### config.mk
export PLATFORM = ihp-sg13g2
export DESIGN_NAME = pipe_ctrl
export DESIGN_NICKNAME = d
export VERILOG_FILES = /design/src/rtl/pipe_ctrl.sv
export SDC_FILE = /design/constraint.sdc
export NUM_CORES = 1
export LEC_CHECK = 0
export BUFFER_PORTS_ARGS = -buffer_cell sg13g2_buf_2
export CAP_MARGIN = 20
export CORE_MARGIN = 20
export CORE_UTILIZATION = 49
export CTS_CLUSTER_SIZE = 5
export DETAILED_ROUTE_END_ITERATION = 10
export HOLD_SLACK_MARGIN = 0.15
export PLACE_DENSITY = 0.79
export SLEW_MARGIN = 15
export SYNTH_ARGS = -nofsm -noshare
export SYNTH_HDL_FRONTEND = slang
export SYNTH_SLANG_ARGS = --single-unit
### constraint.sdc
create_clock -name i_clk -period 1.3 [get_ports i_clk]
set_clock_uncertainty 0.2 [all_clocks]
set_input_delay 0.13 -clock i_clk [delete_from_list [all_inputs] [get_ports i_clk]]
set_output_delay 0.13 -clock i_clk [all_outputs]
set_load 0.03 [all_outputs]
### src/rtl/pipe_ctrl.sv
// Pipeline sequencing controller for the 5-stage core: stage enables/bubbles,
// PC source select, multiply-occupancy FSM and saturating stall/flush counters.
module pipe_ctrl #(
    parameter int MUL_LAT   = 4,
    parameter int CNT_WIDTH = 16
) (
    input  logic                 i_clk,
    input  logic                 i_rst,
    input  logic                 i_haz_nop,
    input  logic                 i_mul_e,
    input  logic                 i_branch_e,
    input  logic                 i_dmem_req_m,
    input  logic                 i_dmem_ready,
    input  logic                 i_imem_ready,
    output logic                 o_en_pc,
    output logic                 o_en_fd,
    output logic                 o_en_de,
    output logic                 o_en_em,
    output logic                 o_en_mw,
    output logic                 o_bubble_fd,
    output logic                 o_bubble_de,
    output logic                 o_bubble_em,
    output logic                 o_bubble_mw,
    output logic                 o_pc_sel,
    output logic                 o_busy,
    output logic [CNT_WIDTH-1:0] o_stall_cnt,
    output logic [CNT_WIDTH-1:0] o_flush_cnt
);

    typedef enum logic [0:0] {ST_RUN = 1'b0, ST_MUL = 1'b1} state_t;

    // The first stall cycle happens in RUN, the release cycle in MUL, hence the -2.
    localparam logic           MUL_MULTI = (MUL_LAT > 1);
    localparam logic [7:0]     MUL_LOAD  = (MUL_LAT > 1) ? 8'(MUL_LAT - 2) : 8'd0;
    localparam logic [CNT_WIDTH-1:0] CNT_ONE = CNT_WIDTH'(1);
    localparam logic [CNT_WIDTH-1:0] CNT_MAX = {CNT_WIDTH{1'b1}};

    state_t                state_q, state_d;
    logic [7:0]            cnt_q, cnt_d;
    logic [CNT_WIDTH-1:0]  stall_q, stall_d;
    logic [CNT_WIDTH-1:0]  flush_q, flush_d;
    logic                  mem_stall_s;
    logic                  mul_stall_s;
    logic                  branch_act_s;

    assign mem_stall_s = i_dmem_req_m & ~i_dmem_ready;
    assign mul_stall_s = ((state_q == ST_RUN) & i_mul_e & MUL_MULTI) |
                         ((state_q == ST_MUL) & (cnt_q != 8'd0));

    // Stage control decode, first matching condition wins
    always_comb begin
        o_en_pc      = 1'b1;
        o_en_fd      = 1'b1;
        o_en_de      = 1'b1;
        o_en_em      = 1'b1;
        o_en_mw      = 1'b1;
        o_bubble_fd  = 1'b0;
        o_bubble_de  = 1'b0;
        o_bubble_em  = 1'b0;
        o_bubble_mw  = 1'b0;
        o_pc_sel     = 1'b0;
        branch_act_s = 1'b0;
        if (i_rst) begin
            o_en_pc = 1'b0;
            o_en_fd = 1'b0;
            o_en_de = 1'b0;
            o_en_em = 1'b0;
            o_en_mw = 1'b0;
        end else if (mem_stall_s) begin
            o_en_pc     = 1'b0;
            o_en_fd     = 1'b0;
            o_en_de     = 1'b0;
            o_en_em     = 1'b0;
            o_bubble_mw = 1'b1;
        end else if (mul_stall_s) begin
            o_en_pc     = 1'b0;
            o_en_fd     = 1'b0;
            o_en_de     = 1'b0;
            o_bubble_em = 1'b1;
        end else if (i_branch_e) begin
            o_pc_sel     = 1'b1;
            o_bubble_fd  = 1'b1;
            o_bubble_de  = 1'b1;
            branch_act_s = 1'b1;
        end else if (i_haz_nop) begin
            o_en_pc     = 1'b0;
            o_en_fd     = 1'b0;
            o_bubble_de = 1'b1;
        end else if (!i_imem_ready) begin
            o_en_pc     = 1'b0;
            o_bubble_fd = 1'b1;
        end else begin
            o_pc_sel = 1'b0;
        end
    end

    // Multiply-occupancy next state; a memory stall freezes everything
    always_comb begin
        state_d = state_q;
        cnt_d   = cnt_q;
        if (mem_stall_s) begin
            state_d = state_q;
        end else begin
            case (state_q)
                ST_RUN: begin
                    if (i_mul_e && MUL_MULTI) begin
                        state_d = ST_MUL;
                        cnt_d   = MUL_LOAD;
                    end else begin
                        state_d = ST_RUN;
                    end
                end
                ST_MUL: begin
                    if (cnt_q != 8'd0) begin
                        cnt_d = cnt_q - 8'd1;
                    end else begin
                        state_d = ST_RUN;
                    end
                end
                default: begin
                    state_d = ST_RUN;
                    cnt_d   = 8'd0;
                end
            endcase
        end
    end

    // Saturating performance counter next values
    always_comb begin
        stall_d = stall_q;
        flush_d = flush_q;
        if (!o_en_pc && (stall_q != CNT_MAX)) begin
            stall_d = stall_q + CNT_ONE;
        end else begin
            stall_d = stall_q;
        end
        if (branch_act_s && (flush_q != CNT_MAX)) begin
            flush_d = flush_q + CNT_ONE;
        end else begin
            flush_d = flush_q;
        end
    end

    // State and counter registers
    always_ff @(posedge i_clk or posedge i_rst) begin
        if (i_rst) begin
            state_q <= ST_RUN;
            cnt_q   <= 8'd0;
            stall_q <= '0;
            flush_q <= '0;
        end else begin
            state_q <= state_d;
            cnt_q   <= cnt_d;
            stall_q <= stall_d;
            flush_q <= flush_d;
        end
    end

    assign o_busy      = (state_q == ST_MUL);
    assign o_stall_cnt = stall_q;
    assign o_flush_cnt = flush_q;

endmodule

==> implementation parameters, run 1 <==
Parameter                              Value

Run status
  Status    finished with violations
  Violations in the final reports    setup timing

Critical path
  Critical-path cell with the highest stage delay    sg13g2_dfrbpq_2
  Cell depth of the worst setup path    8
  Dominant delay contributor by cell family on the critical path    simple AND/OR/NAND/NOR gates
  CP endpoint kind    output pin
  WP data required    970 ps
  Cell Chain, Critical Path    nor4_2 > buf_1 > nand3_1 > buf_2 > buf_8 > nand3_1 > nor2_1 > buf_2
  Slowest stage delay, CP    approximately 190 ps
  Category of the worst setup path launch point    flop
  Worst Reg2Reg Path Length in Cells    9
  Number of buffers and inverters on the critical path    4
  Startpoint-to-endpoint class of the critical path    reg -> out
  Maximum fanout count along the critical path    2
  Crit path arrival time    1280 ps

Cells and area
  Fraction of layout instances using a drive strength above 1    roughly a third
  Count of non-filler cells in the finished layout    between 300 and 400
  Area growth from synthesis to final layout    50.1%
  Number of diodes added for antenna fixing    0
  Area taken by flip-flops and latches    0.00204 mm^2
  Filler cells    about 290
  Area used by multi-input combinational logic    between 0.0015 and 0.002 mm^2
  Net count, final    372

Die
  Die H    128 um
  Count of standard-cell rows    22
  Number of primary I/O pins    51
  Placeable core area    0.00730 mm^2
  Die X-Extent    ~130 um
  Die outline area    approximately 0.016 mm^2
  Starting Density    a little over half
  Well-tap cell count    0

Timing
  Final worst-path cycle share    124%
  Achievable Freq    620 MHz
  Setup_tns    -7740 ps
  Setup repair after global routing missed its margin    true
  Max-fanout violation count    0
  Number of failing setup endpoints in the final timing report    46
  Endpoints failing hold    0
  Worst-Margin Slew    240 ps
  Max transition margin    around 90%
  Max-slew violations    0
  Setup ws final    -312 ps
  Crit path time final    around 1600 ps

Logic synthesis
  Top cell type by total area after synthesis    sg13g2_dfrbpq_1
  Distinct cells, synth    25
  Top cells by area in the synthesized netlist    sg13g2_dfrbpq_1 (53%), sg13g2_xnor2_1 (5.7%), sg13g2_nand4_1 (4.8%)
  Syn Std Cell Area    about 0.0038 mm^2
  Most frequent cell after synthesis    sg13g2_dfrbpq_1
  Yosys top cell area share    52.6%
  Synth Net Count    around 220
  Top FF cell, synth    sg13g2_dfrbpq_1
  Yosys warning count    1
  Sequential fraction of the synthesis area    52.6%
  Top cells by count, synth    sg13g2_dfrbpq_1 (41), sg13g2_nand2_1 (18), sg13g2_nand4_1 (17)
  Synthesized area per cell    17.7 um^2
  Cell count after synthesis    216
  Register bit total from synthesis    41

Pwr
  Internal portion of total power    3.15 mW
  Maximum VDD drop    about 7.6 mV
  Leakage Power    150 nW
  Power density relative to cell area    780 mW/mm^2
  Clock network power share    12.7%
  Portion of total power attributed to sequential cells    between 50% and 60%
  Net Sw Frac    29.5%
  Gate power share    37.2%
  Net switching power    1.32 mW

Drt
  Total length of routed Metal4 wires    554 um
  Via count of the routed design    2164
  Avg WL per Cell    25.8 um
  Number of search-and-repair iterations in the first detailed-routing pass    4
  Number of violations reported at the end of detailed-routing iteration 0    125
  Drt drc    0
  Final routed wirelength across all metal layers    between 9000 and 10000 um
  Metal3 wirelength from detailed routing    3800 um
  Detail Route Antenna Nets    0
  Detail-routed via count per cell    5.86
  Wl on Metal2    approximately 5200 um

Flow run
  Max Cap Violations    0

Place
  Number of input and output port buffers inserted    50
  Routability congestion estimate    0.508
  Placed cell count    321
  Detail Placement HPWL    6050 um

Clock tree
  TritonCTS clock tree    built
  Clock-pin slew on the worst setup and hold paths    50 ps
  Number of clock sinks seen by CTS    41
  Buffer depth of the longest clock path    2
  Clk root buf    sg13g2_buf_4
  Number of clock buffers inserted by TritonCTS    9
  H-tree level count    3
  Source-to-sink clock delay at the later pin of the worst-skew pair    230 ps

Global route
  Total GRT Usage    7.16%
  Via count of the first global-routing pass    2053
  Maximum number of pins on one net before global-route repair    9
  Global-route congestion overflow total    0
  Number of antenna violations at the first check in global routing    0
  Wire length of the first global-routing pass    12900 um

Min path
  Worst Hold Depth    6
  HP Class    in -> reg
-- layout make-up --
cell class / count / share of cell area, %
sequential: 41 / 35.6
multi-input combinational: 155 / 30.8
timing repair buffer: 144 / 29.2
clock buffer: 9 / 2.28
inverter: 13 / 1.45
clock inverter: 7 / 0.664
-- metal layers --
layer | vias to the layer above | GRT usage [%] | part of all wire, %
Metal1 | 1094 | - | -
Metal2 | 967 | 19.1 | 54
Metal3 | 103 | 10.5 | 40
Metal4 | 0 | 0 | 5.8
Metal5 | - | 0 | 0
-- sequential cells by signal, summed over array words and instances, names as in the netlist --
name         flops
o_busy           1
o_stall_cnt     16
cnt_q            8
o_flush_cnt     16
-- placed cells by master (no fill, tap or decap), types with 8 or more instances in the layout --
cell type             count
sg13g2_nand2_1           12
sg13g2_buf_4             11
sg13g2_xnor2_1           15
sg13g2_o21ai_1           11
sg13g2_buf_2             51
sg13g2_buf_8             12
sg13g2_nand3_1           12
sg13g2_nand4_1           17
sg13g2_dlygate4sd3_1     15
sg13g2_a21oi_2            9
sg13g2_dfrbpq_2          18
sg13g2_buf_1             59
sg13g2_nor2_1             8
sg13g2_inv_1             17
sg13g2_dfrbpq_1          23
-- kinds of logic after synthesis --
| family | count (synthesis) | synth area share (%) |
|---|---|---|
| flops | 41 | 52.6 |
| xor+xnor | 20 | 7.60 |
| compound gates | 30 | 7.83 |
| mux | 6 | 2.85 |
| buf+inv | 20 | 3.47 |
| simple gates | 99 | 25.7 |
-- power groups by stage --
stage | sequential [mW] | clock [mW] | combinational (mW)
floorplan | 2.49 | 0 | 0.534
global placement | 2.24 | 0 | 1.22
detailed placement | 2.25 | 0 | 1.23
CTS | 2.23 | 0.564 | 1.38
global route | 2.25 | 0.628 | 1.78
finish | 2.24 | 0.570 | 1.66
-- through the flow --
step / cell area [um^2] / worst slack [ps] / hold WS, ps / power (mW) / utilization (%)
2_1_floorplan: 3900 / -99.0 / 64.0 / 3.03 / -
3_3_place_gp: 4730 / -63.1 / 78.0 / 3.46 / 64.8
3_5_place_dp: 4730 / -124 / 74.4 / 3.48 / 64.8
4_1_cts: 5360 / -219 / 111 / 4.18 / 73.3
5_1_grt: 5740 / -397 / 164 / 4.65 / 78.5
6_report: 5740 / -312 / 147 / 4.47 / 78.5
-- worst reg2reg max path, stage delays in order (launching register included) --
cell,delay (ps)
sg13g2_dfrbpq_2,190
sg13g2_nor4_2,190
sg13g2_buf_1,110
sg13g2_nand3_1,120
sg13g2_buf_1,110
sg13g2_a221oi_1,160
sg13g2_buf_4,160
sg13g2_buf_1,80
sg13g2_nand2_2,40
sg13g2_xnor2_1,100
-- what timing repair did --
item | in CTS | in global routing
setup buffers | 15 | 9
hold buffers | 15 | 0
hold endpoints to repair | 21 | 0
resized for setup | 26 | 45
pin swaps | 18 | 13
endpoints found under the setup margin | 36 | 48
-- worst paths after layout --
| path | start | slack, ps | end |
|---|---|---|---|
| worst max-delay path | cnt_q[6]$_DFFE_PP0P_ | -310 | o_bubble_em |
| worst min-delay path | i_mul_e | 150 | o_flush_cnt[9]$_DFFE_PP0P_ |
| worst max register to register | cnt_q[6]$_DFFE_PP0P_ | -280 | o_flush_cnt[13]$_DFFE_PP0P_ |
| worst min register to register | o_flush_cnt[14]$_DFFE_PP0P_ | 150 | o_flush_cnt[14]$_DFFE_PP0P_ |
| max in group asynchronous | i_rst | 230 | o_flush_cnt[14]$_DFFE_PP0P_ |
| min in group asynchronous | i_rst | 390 | cnt_q[0]$_DFFE_PP0P_ |
Power figures use the tool's default switching activity.
==> inputs of run 2 (changes only) <==
--- a/config.mk
+++ b/config.mk
@@ -5,14 +5,15 @@
 export SDC_FILE = /design/constraint.sdc
 export NUM_CORES = 1
 export LEC_CHECK = 0
-export BUFFER_PORTS_ARGS = -buffer_cell sg13g2_buf_2
 export CAP_MARGIN = 20
 export CORE_MARGIN = 20
-export CORE_UTILIZATION = 49
+export CORE_UTILIZATION = 55
 export CTS_CLUSTER_SIZE = 5
 export DETAILED_ROUTE_END_ITERATION = 10
+export DONT_BUFFER_PORTS = 1
 export HOLD_SLACK_MARGIN = 0.15
-export PLACE_DENSITY = 0.79
+export PLACE_DENSITY = 0.78
+export SKIP_LAST_GASP = 1
 export SLEW_MARGIN = 15
 export SYNTH_ARGS = -nofsm -noshare
 export SYNTH_HDL_FRONTEND = slang
==> run 2 against run 1 <==
Net effect: the flow still finishes with violations (setup timing); combinational power down 18%; fmax up 7.6%; critical path type unchanged; cell count down 11%; non-clock buffer count down 42; routed wire length down 12%; worst hold slack worse by 84 ps; core utilization down 1.7 points; largest power group unchanged; power down 7.1%; sequential power about the same; register-to-register slack better by 90 ps; global-route usage up 0.59 points.
==> implementation parameters, run 2 (synthesized netlist as in run 1, its figures left out) <==
Parameter                              Value

Run status
  Status    finished with violations
  Violations in the final reports    setup timing

Die
  Die H    123 um (-3.9%)
  Well-tap cell count    0 (unchanged)
  Count of standard-cell rows    21 (-4.5%)
  Number of primary I/O pins    51 (unchanged)
  Placeable core area    0.00659 mm^2 (-9.8%)
  Die X-Extent    123 um (-3.9%)
  Starting Density    58.0% (+5.7 points)
  Die outline area    0.0152 mm^2 (-7.6%)

Timing
  Endpoints failing hold    0 (unchanged)
  Max-slew violations    0 (unchanged)
  Worst-Margin Slew    285 ps (+45.2 ps)
  Achievable Freq    668 MHz (+7.6%)
  Setup ws final    -198 ps (+114 ps)
  Setup_tns    -5220 ps (+2520 ps)
  Max transition margin    88.6% (-1.8 points)
  Crit path time final    1500 ps (-114 ps)
  Max-fanout violation count    0 (unchanged)
  Final worst-path cycle share    115% (-8.8 points)
  Setup repair after global routing missed its margin    true
  Smallest hold slack    62.7 ps (-84.1 ps)
  Number of failing setup endpoints in the final timing report    42 (-8.7%)

Flow run
  Max Cap Violations    0 (unchanged)

Drt
  Final routed wirelength across all metal layers    8330 um (-12%)
  Detail Route Antenna Nets    0 (unchanged)
  Drt drc    0 (unchanged)
  Detail-routed via count per cell    6.05 (+3.2%)
  Number of violations reported at the end of detailed-routing iteration 0    77 (-38%)
  Via count of the routed design    1979 (-8.5%)
  Number of search-and-repair iterations in the first detailed-routing pass    4 (unchanged)
  Avg WL per Cell    25.5 um (-1.1%)

Clock tree
  Number of clock sinks seen by CTS    41 (unchanged)
  Buffer depth of the longest clock path    2 (unchanged)
  Hold Buf Count CTS    4 (-11)
  H-tree level count    3 (unchanged)
  Number of clock buffers inserted by TritonCTS    9 (unchanged)
  Clk root buf    sg13g2_buf_4
  Source-to-sink clock delay at the later pin of the worst-skew pair    230 ps (about the same)
  TritonCTS clock tree    built
  Clock-pin slew on the worst setup and hold paths    40 ps (about the same)

Pwr
  Net switching power    1.23 mW (-6.7%)
  Net Sw Frac    29.7% (+0.14 points)
  Leakage Power    134 nW (-10%)
  Gate power share    32.8% (-4.4 points)
  Portion of total power attributed to sequential cells    53.3% (+3.2 points)
  Clock network power share    13.9% (+1.2 points)
  Power density relative to cell area    820 mW/mm^2 (+5.2%)
  Maximum VDD drop    7.60 mV (+0.27%)
  Internal portion of total power    2.92 mW (-7.3%)

Cells and area
  Fraction of layout instances using a drive strength above 1    22.0% (-12 points)
  Filler cells    265 (-7.3%)
  Area growth from synthesis to final layout    32.6%
  Most frequent cells in the layout    sg13g2_buf_1 (76), sg13g2_dfrbpq_1 (24), sg13g2_inv_1 (17), sg13g2_nand4_1 (17), sg13g2_dfrbpq_2 (17)
  Most common cell after layout, fill and taps aside    sg13g2_buf_1
  Net count, final    330 (-11%)
  Number of diodes added for antenna fixing    0 (unchanged)

Global route
  Maximum number of pins on one net before global-route repair    9 (unchanged)
  Global-route congestion overflow total    0 (unchanged)
  Via count of the first global-routing pass    1906 (-7.2%)
  Number of antenna violations at the first check in global routing    0 (unchanged)
  Total GRT Usage    7.74% (+0.59 points)
  Wire length of the first global-routing pass    13000 um (+0.56%)

Critical path
  Category of the worst setup path launch point    flop
  Setup slack, reg-to-reg    -190 ps (+90 ps)
  WP data required    970 ps (about the same)
  Maximum fanout count along the critical path    4 (+2)
  Crit path arrival time    1170 ps (-110 ps)
  Startpoint-to-endpoint class of the critical path    reg -> out
  CP endpoint kind    output pin

Place
  Pre-CTS WS    -84.2 ps (+39.5 ps)
  Detail Placement HPWL    6120 um (+1.2%)
  Routability congestion estimate    0.579 (+14%)
  Number of input and output port buffers inserted    0 (-100%)

Min path
  HP Class    in -> reg
-- run 2: changes by cell type in the layout (fill, tap and decap cells not counted), sizes merged --
cell | before | now
buf | 138 | 107
dlygate4sd3 | 15 | 4
-- run 2: area by class of cell --
class                      instances  area, um^2  area share, %
clock inverter                     7        38.1          0.752
multi-input combinational        155        1750           34.5
sequential                        41        2040           40.3
clock buffer                       9         131           2.58
inverter                          13        83.5           1.65
timing repair buffer             102        1030           20.2
-- run 2: what timing repair did --
action | in CTS | in global routing
setup buffers | 12 | 10
gates resized for setup | 35 | 25
endpoints found under the setup margin | 33 | 47
hold endpoints to repair | 58 | 14
pin swaps | 9 | 10
-- run 2: power groups by stage --
| stage | Clock [mW] | Combinational [mW] | Sequential, mW |
|---|---|---|---|
| 6_report | 0.576 | 1.36 | 2.22 |
| 5_1_grt | 0.633 | 1.47 | 2.23 |
| 4_1_cts | 0.575 | 1.29 | 2.21 |
| 3_5_place_dp | 0 | 1.15 | 2.24 |
| 3_3_place_gp | 0 | 1.12 | 2.22 |
| 2_1_floorplan | 0 | 0.534 | 2.49 |
-- run 2: final timing paths --
path | startpoint | endpoint | depth (start not counted)
setup / recovery | cnt_q[0]$_DFFE_PP0P_ | o_bubble_de | 6
hold / removal | i_rst | o_flush_cnt[0]$_DFFE_PP0P_ | 5
setup reg to reg | cnt_q[0]$_DFFE_PP0P_ | o_stall_cnt[9]$_DFFE_PP0P_ | 9
hold reg to reg | cnt_q[7]$_DFFE_PP0P_ | cnt_q[7]$_DFFE_PP0P_ | 3
max in group asynchronous | i_rst | o_stall_cnt[1]$_DFFE_PP0P_ | 4
min in group asynchronous | i_rst | o_stall_cnt[0]$_DFFE_PP0P_ | 3
-- run 2: routing by layer --
metal	GRT usage, %	up-vias	wire [um]
Metal5	0	-	10
Metal3	11.1	53	3520
Metal1	-	1010	-
Metal4	0.215	2	250
Metal2	21.0	914	4550
-- run 2: worst max-delay path, stage by stage (launching register included) --
cell and delay (ps):
sg13g2_dfrbpq_2 190, sg13g2_nor4_2 180, sg13g2_a21o_1 180, sg13g2_buf_2 100
sg13g2_nand2_2 80, sg13g2_a21oi_2 100, sg13g2_buf_8 100
-- run 2: metrics by stage --
stage               util (%)  std cells  area, um^2  total power, mW
floorplan                  -        216        3900             3.03
global placement        67.2        290        4430             3.34
detailed placement      67.2        290        4430             3.39
CTS                     75.2        321        4960             4.08
global route            76.9        327        5070             4.33
finish                  76.9        327        5070             4.16
==> inputs of run 3 (changes only) <==
--- a/config.mk
+++ b/config.mk
@@ -7,12 +7,13 @@
 export LEC_CHECK = 0
 export CAP_MARGIN = 20
 export CORE_MARGIN = 20
-export CORE_UTILIZATION = 55
+export CORE_UTILIZATION = 57
+export CTS_BUF_LIST = sg13g2_buf_4
 export CTS_CLUSTER_SIZE = 5
 export DETAILED_ROUTE_END_ITERATION = 10
 export DONT_BUFFER_PORTS = 1
 export HOLD_SLACK_MARGIN = 0.15
-export PLACE_DENSITY = 0.78
+export PLACE_DENSITY = 0.81
 export SKIP_LAST_GASP = 1
 export SLEW_MARGIN = 15
 export SYNTH_ARGS = -nofsm -noshare
==> run 3 against run 2 <==
Net effect: the flow still finishes with violations (setup timing); die area is 2.4% lower; count of clock-buffer cells in the layout stayed put; non-clock buffer count is 6 lower; flip-flop and latch count stayed put; sequential power hardly changed; worst hold slack better by 53 ps; first-iteration DRC count is 120% higher; via count is 7.4% higher; routed wire length is 17% higher; setup slack better by 12 ps; cell count is 1.8% lower; largest power group unchanged; highest routed layer unchanged.
==> implementation parameters, run 3 (synthesized netlist as in run 1, its figures left out) <==
Parameter                              Value

Drt
  Total length of routed Metal4 wires    955 um (+280%)
  Metal3 wirelength from detailed routing    4070 um (+16%)
  Detail-routed via count per cell    6.62 (+9.4%)
  Number of search-and-repair iterations in the first detailed-routing pass    4 (unchanged)
  Drt drc    0 (unchanged)
  Final routed wirelength across all metal layers    9780 um (+17%)
  Number of violations reported at the end of detailed-routing iteration 0    171 (+120%)
  Via count of the routed design    2125 (+7.4%)
  Detail Route Antenna Nets    0 (unchanged)
  Wl on Metal2    4750 um (+4.5%)
  Avg WL per Cell    30.5 um (+20%)

Die
  Die X-Extent    122 um (-1.2%)
  Well-tap cell count    0 (unchanged)
  Placeable core area    0.00617 mm^2 (-6.4%)
  Die outline area    0.0149 mm^2 (-2.4%)
  Number of primary I/O pins    51 (unchanged)
  Count of standard-cell rows    20 (-4.8%)
  Die H    122 um (-1.2%)
  Starting Density    61.9% (+4.0 points)

Timing
  Setup_tns    -5510 ps (-292 ps)
  Max-slew violations    0 (unchanged)
  Worst-Margin Slew    326 ps (+41.3 ps)
  Final worst-path cycle share    114% (-0.89 points)
  Smallest hold slack    116 ps (+53.0 ps)
  Crit path time final    1490 ps (-11.6 ps)
  Max-fanout violation count    0 (unchanged)
  Achievable Freq    673 MHz (+0.78%)
  Setup ws final    -186 ps (+11.6 ps)
  Max transition margin    87.0% (-1.6 points)
  Number of failing setup endpoints in the final timing report    46 (+9.5%)
  Endpoints failing hold    0 (unchanged)
  Setup repair after global routing missed its margin    true

Cells and area
  Layout Utilization    83.4% (+6.5 points)
  Most frequent cells in the layout    sg13g2_buf_1 (65), sg13g2_dfrbpq_1 (24), sg13g2_inv_1 (17), sg13g2_nand4_1 (17), sg13g2_dfrbpq_2 (17)
  Net count, final    324 (-1.8%)
  Fraction of layout instances using a drive strength above 1    23.4% (+1.3 points)
  Filler cells    209 (-21%)
  Layout Cell Area excl Fill    0.00514 mm^2 (+1.5%)
  Area growth from synthesis to final layout    34.6%
  Most common cell after layout, fill and taps aside    sg13g2_buf_1
  Number of diodes added for antenna fixing    0 (unchanged)
  Count of non-filler cells in the finished layout    321 (-1.8%)

Place
  Placed cell count    280 (-3.4%)
  Routability congestion estimate    0.527 (-8.9%)
  Detail Placement HPWL    6310 um (+3.1%)
  Pre-CTS WS    -119 ps (-35.1 ps)
  Cell area after placement    0.00437 mm^2 (-1.3%)
  Number of input and output port buffers inserted    0 (unchanged)

Global route
  Wire length of the first global-routing pass    13000 um (+0.45%)
  Metal2 track demand over resource    21.0% (+0.045 points)
  Metal4 demand-to-capacity share in global routing    0.716% (+0.50 points)
  Most utilized layer in the global route result    Metal2
  Routing usage on Metal3    12.0% (+0.99 points)
  Number of antenna violations at the first check in global routing    0 (unchanged)
  Maximum number of pins on one net before global-route repair    9 (unchanged)
  Total GRT Usage    8.16% (+0.41 points)
  Via count of the first global-routing pass    1917 (+0.58%)
  Global-route congestion overflow total    0 (unchanged)

Clock tree
  Buffer depth of the longest clock path    2 (unchanged)
  Number of clock buffers inserted by TritonCTS    9 (unchanged)
  Source-to-sink clock delay at the later pin of the worst-skew pair    230 ps (about the same)
  TritonCTS clock tree    built
  Number of clock sinks seen by CTS    41 (unchanged)
  Clock-pin slew on the worst setup and hold paths    40 ps (about the same)
  H-tree level count    3 (unchanged)
  Clk root buf    sg13g2_buf_4
  Hold Buf Count CTS    5 (+1)

Flow run
  Max Cap Violations    0 (unchanged)

Pwr
  Maximum VDD drop    9.12 mV (+20%)
  Leakage Power    111 nW (-18%)
  Power density relative to cell area    833 mW/mm^2 (+1.5%)
  Design Power    4.28 mW (+3.0%)

Critical path
  CP endpoint kind    flop
  Crit path arrival time    1390 ps (+220 ps)
  WP data required    1200 ps (+230 ps)
  Category of the worst setup path launch point    flop
  Maximum fanout count along the critical path    7 (+3)
  Setup slack, reg-to-reg    -190 ps (about the same)
  Startpoint-to-endpoint class of the critical path    reg -> reg

Run status
  Status    finished with violations
  Violations in the final reports    setup timing

Min path
  HP Class    in -> reg
run 3: what timing repair did:
action / in CTS / in global routing
setup buffers: 12 / 10
gates resized for setup: 30 / 25
setup endpoints to repair: 38 / 45
hold endpoints to repair: 54 / 8
pin swaps: 11 / 15
run 3: routing by layer:
metal,vias up,share of wire [%]
Metal1,1000,-
Metal4,4,9.8
Metal3,134,42
Metal5,-,0.020
Metal2,987,49
run 3: final cells by class:
| cell class | count | area (um^2) | share of cell area, % |
|---|---|---|---|
| sequential | 41 | 2040 | 39.7 |
| multi-input combinational | 155 | 1760 | 34.2 |
| timing repair buffer | 96 | 1090 | 21.1 |
| clock buffer | 9 | 131 | 2.54 |
| inverter | 13 | 90.7 | 1.76 |
| clock inverter | 7 | 38.1 | 0.741 |
run 3: worst paths after layout:
| path | start | end | depth (start not counted) |
|---|---|---|---|
| max in group asynchronous | i_rst | o_stall_cnt[7]$_DFFE_PP0P_ | 3 |
| hold / removal | i_rst | o_flush_cnt[8]$_DFFE_PP0P_ | 6 |
| setup reg to reg | cnt_q[3]$_DFFE_PP0P_ | o_flush_cnt[12]$_DFFE_PP0P_ | 7 |
| setup / recovery | cnt_q[3]$_DFFE_PP0P_ | o_flush_cnt[12]$_DFFE_PP0P_ | 7 |
| hold reg to reg | cnt_q[7]$_DFFE_PP0P_ | cnt_q[7]$_DFFE_PP0P_ | 3 |
| min in group asynchronous | i_rst | o_stall_cnt[4]$_DFFE_PP0P_ | 2 |
run 3: power breakdown:
part           internal [mW]  switching (mW)
sequential              2.12           0.118
clock                  0.271           0.302
combinational          0.588           0.888
run 3: critical path, cell delays in order (launching register included):
cell and delay (ps):
sg13g2_dfrbpq_1 200, sg13g2_nor4_2 170, sg13g2_buf_2 120, sg13g2_nand3_1 100, sg13g2_a221oi_1 170, sg13g2_buf_2 150
sg13g2_nand4_1 130, sg13g2_xnor2_1 120
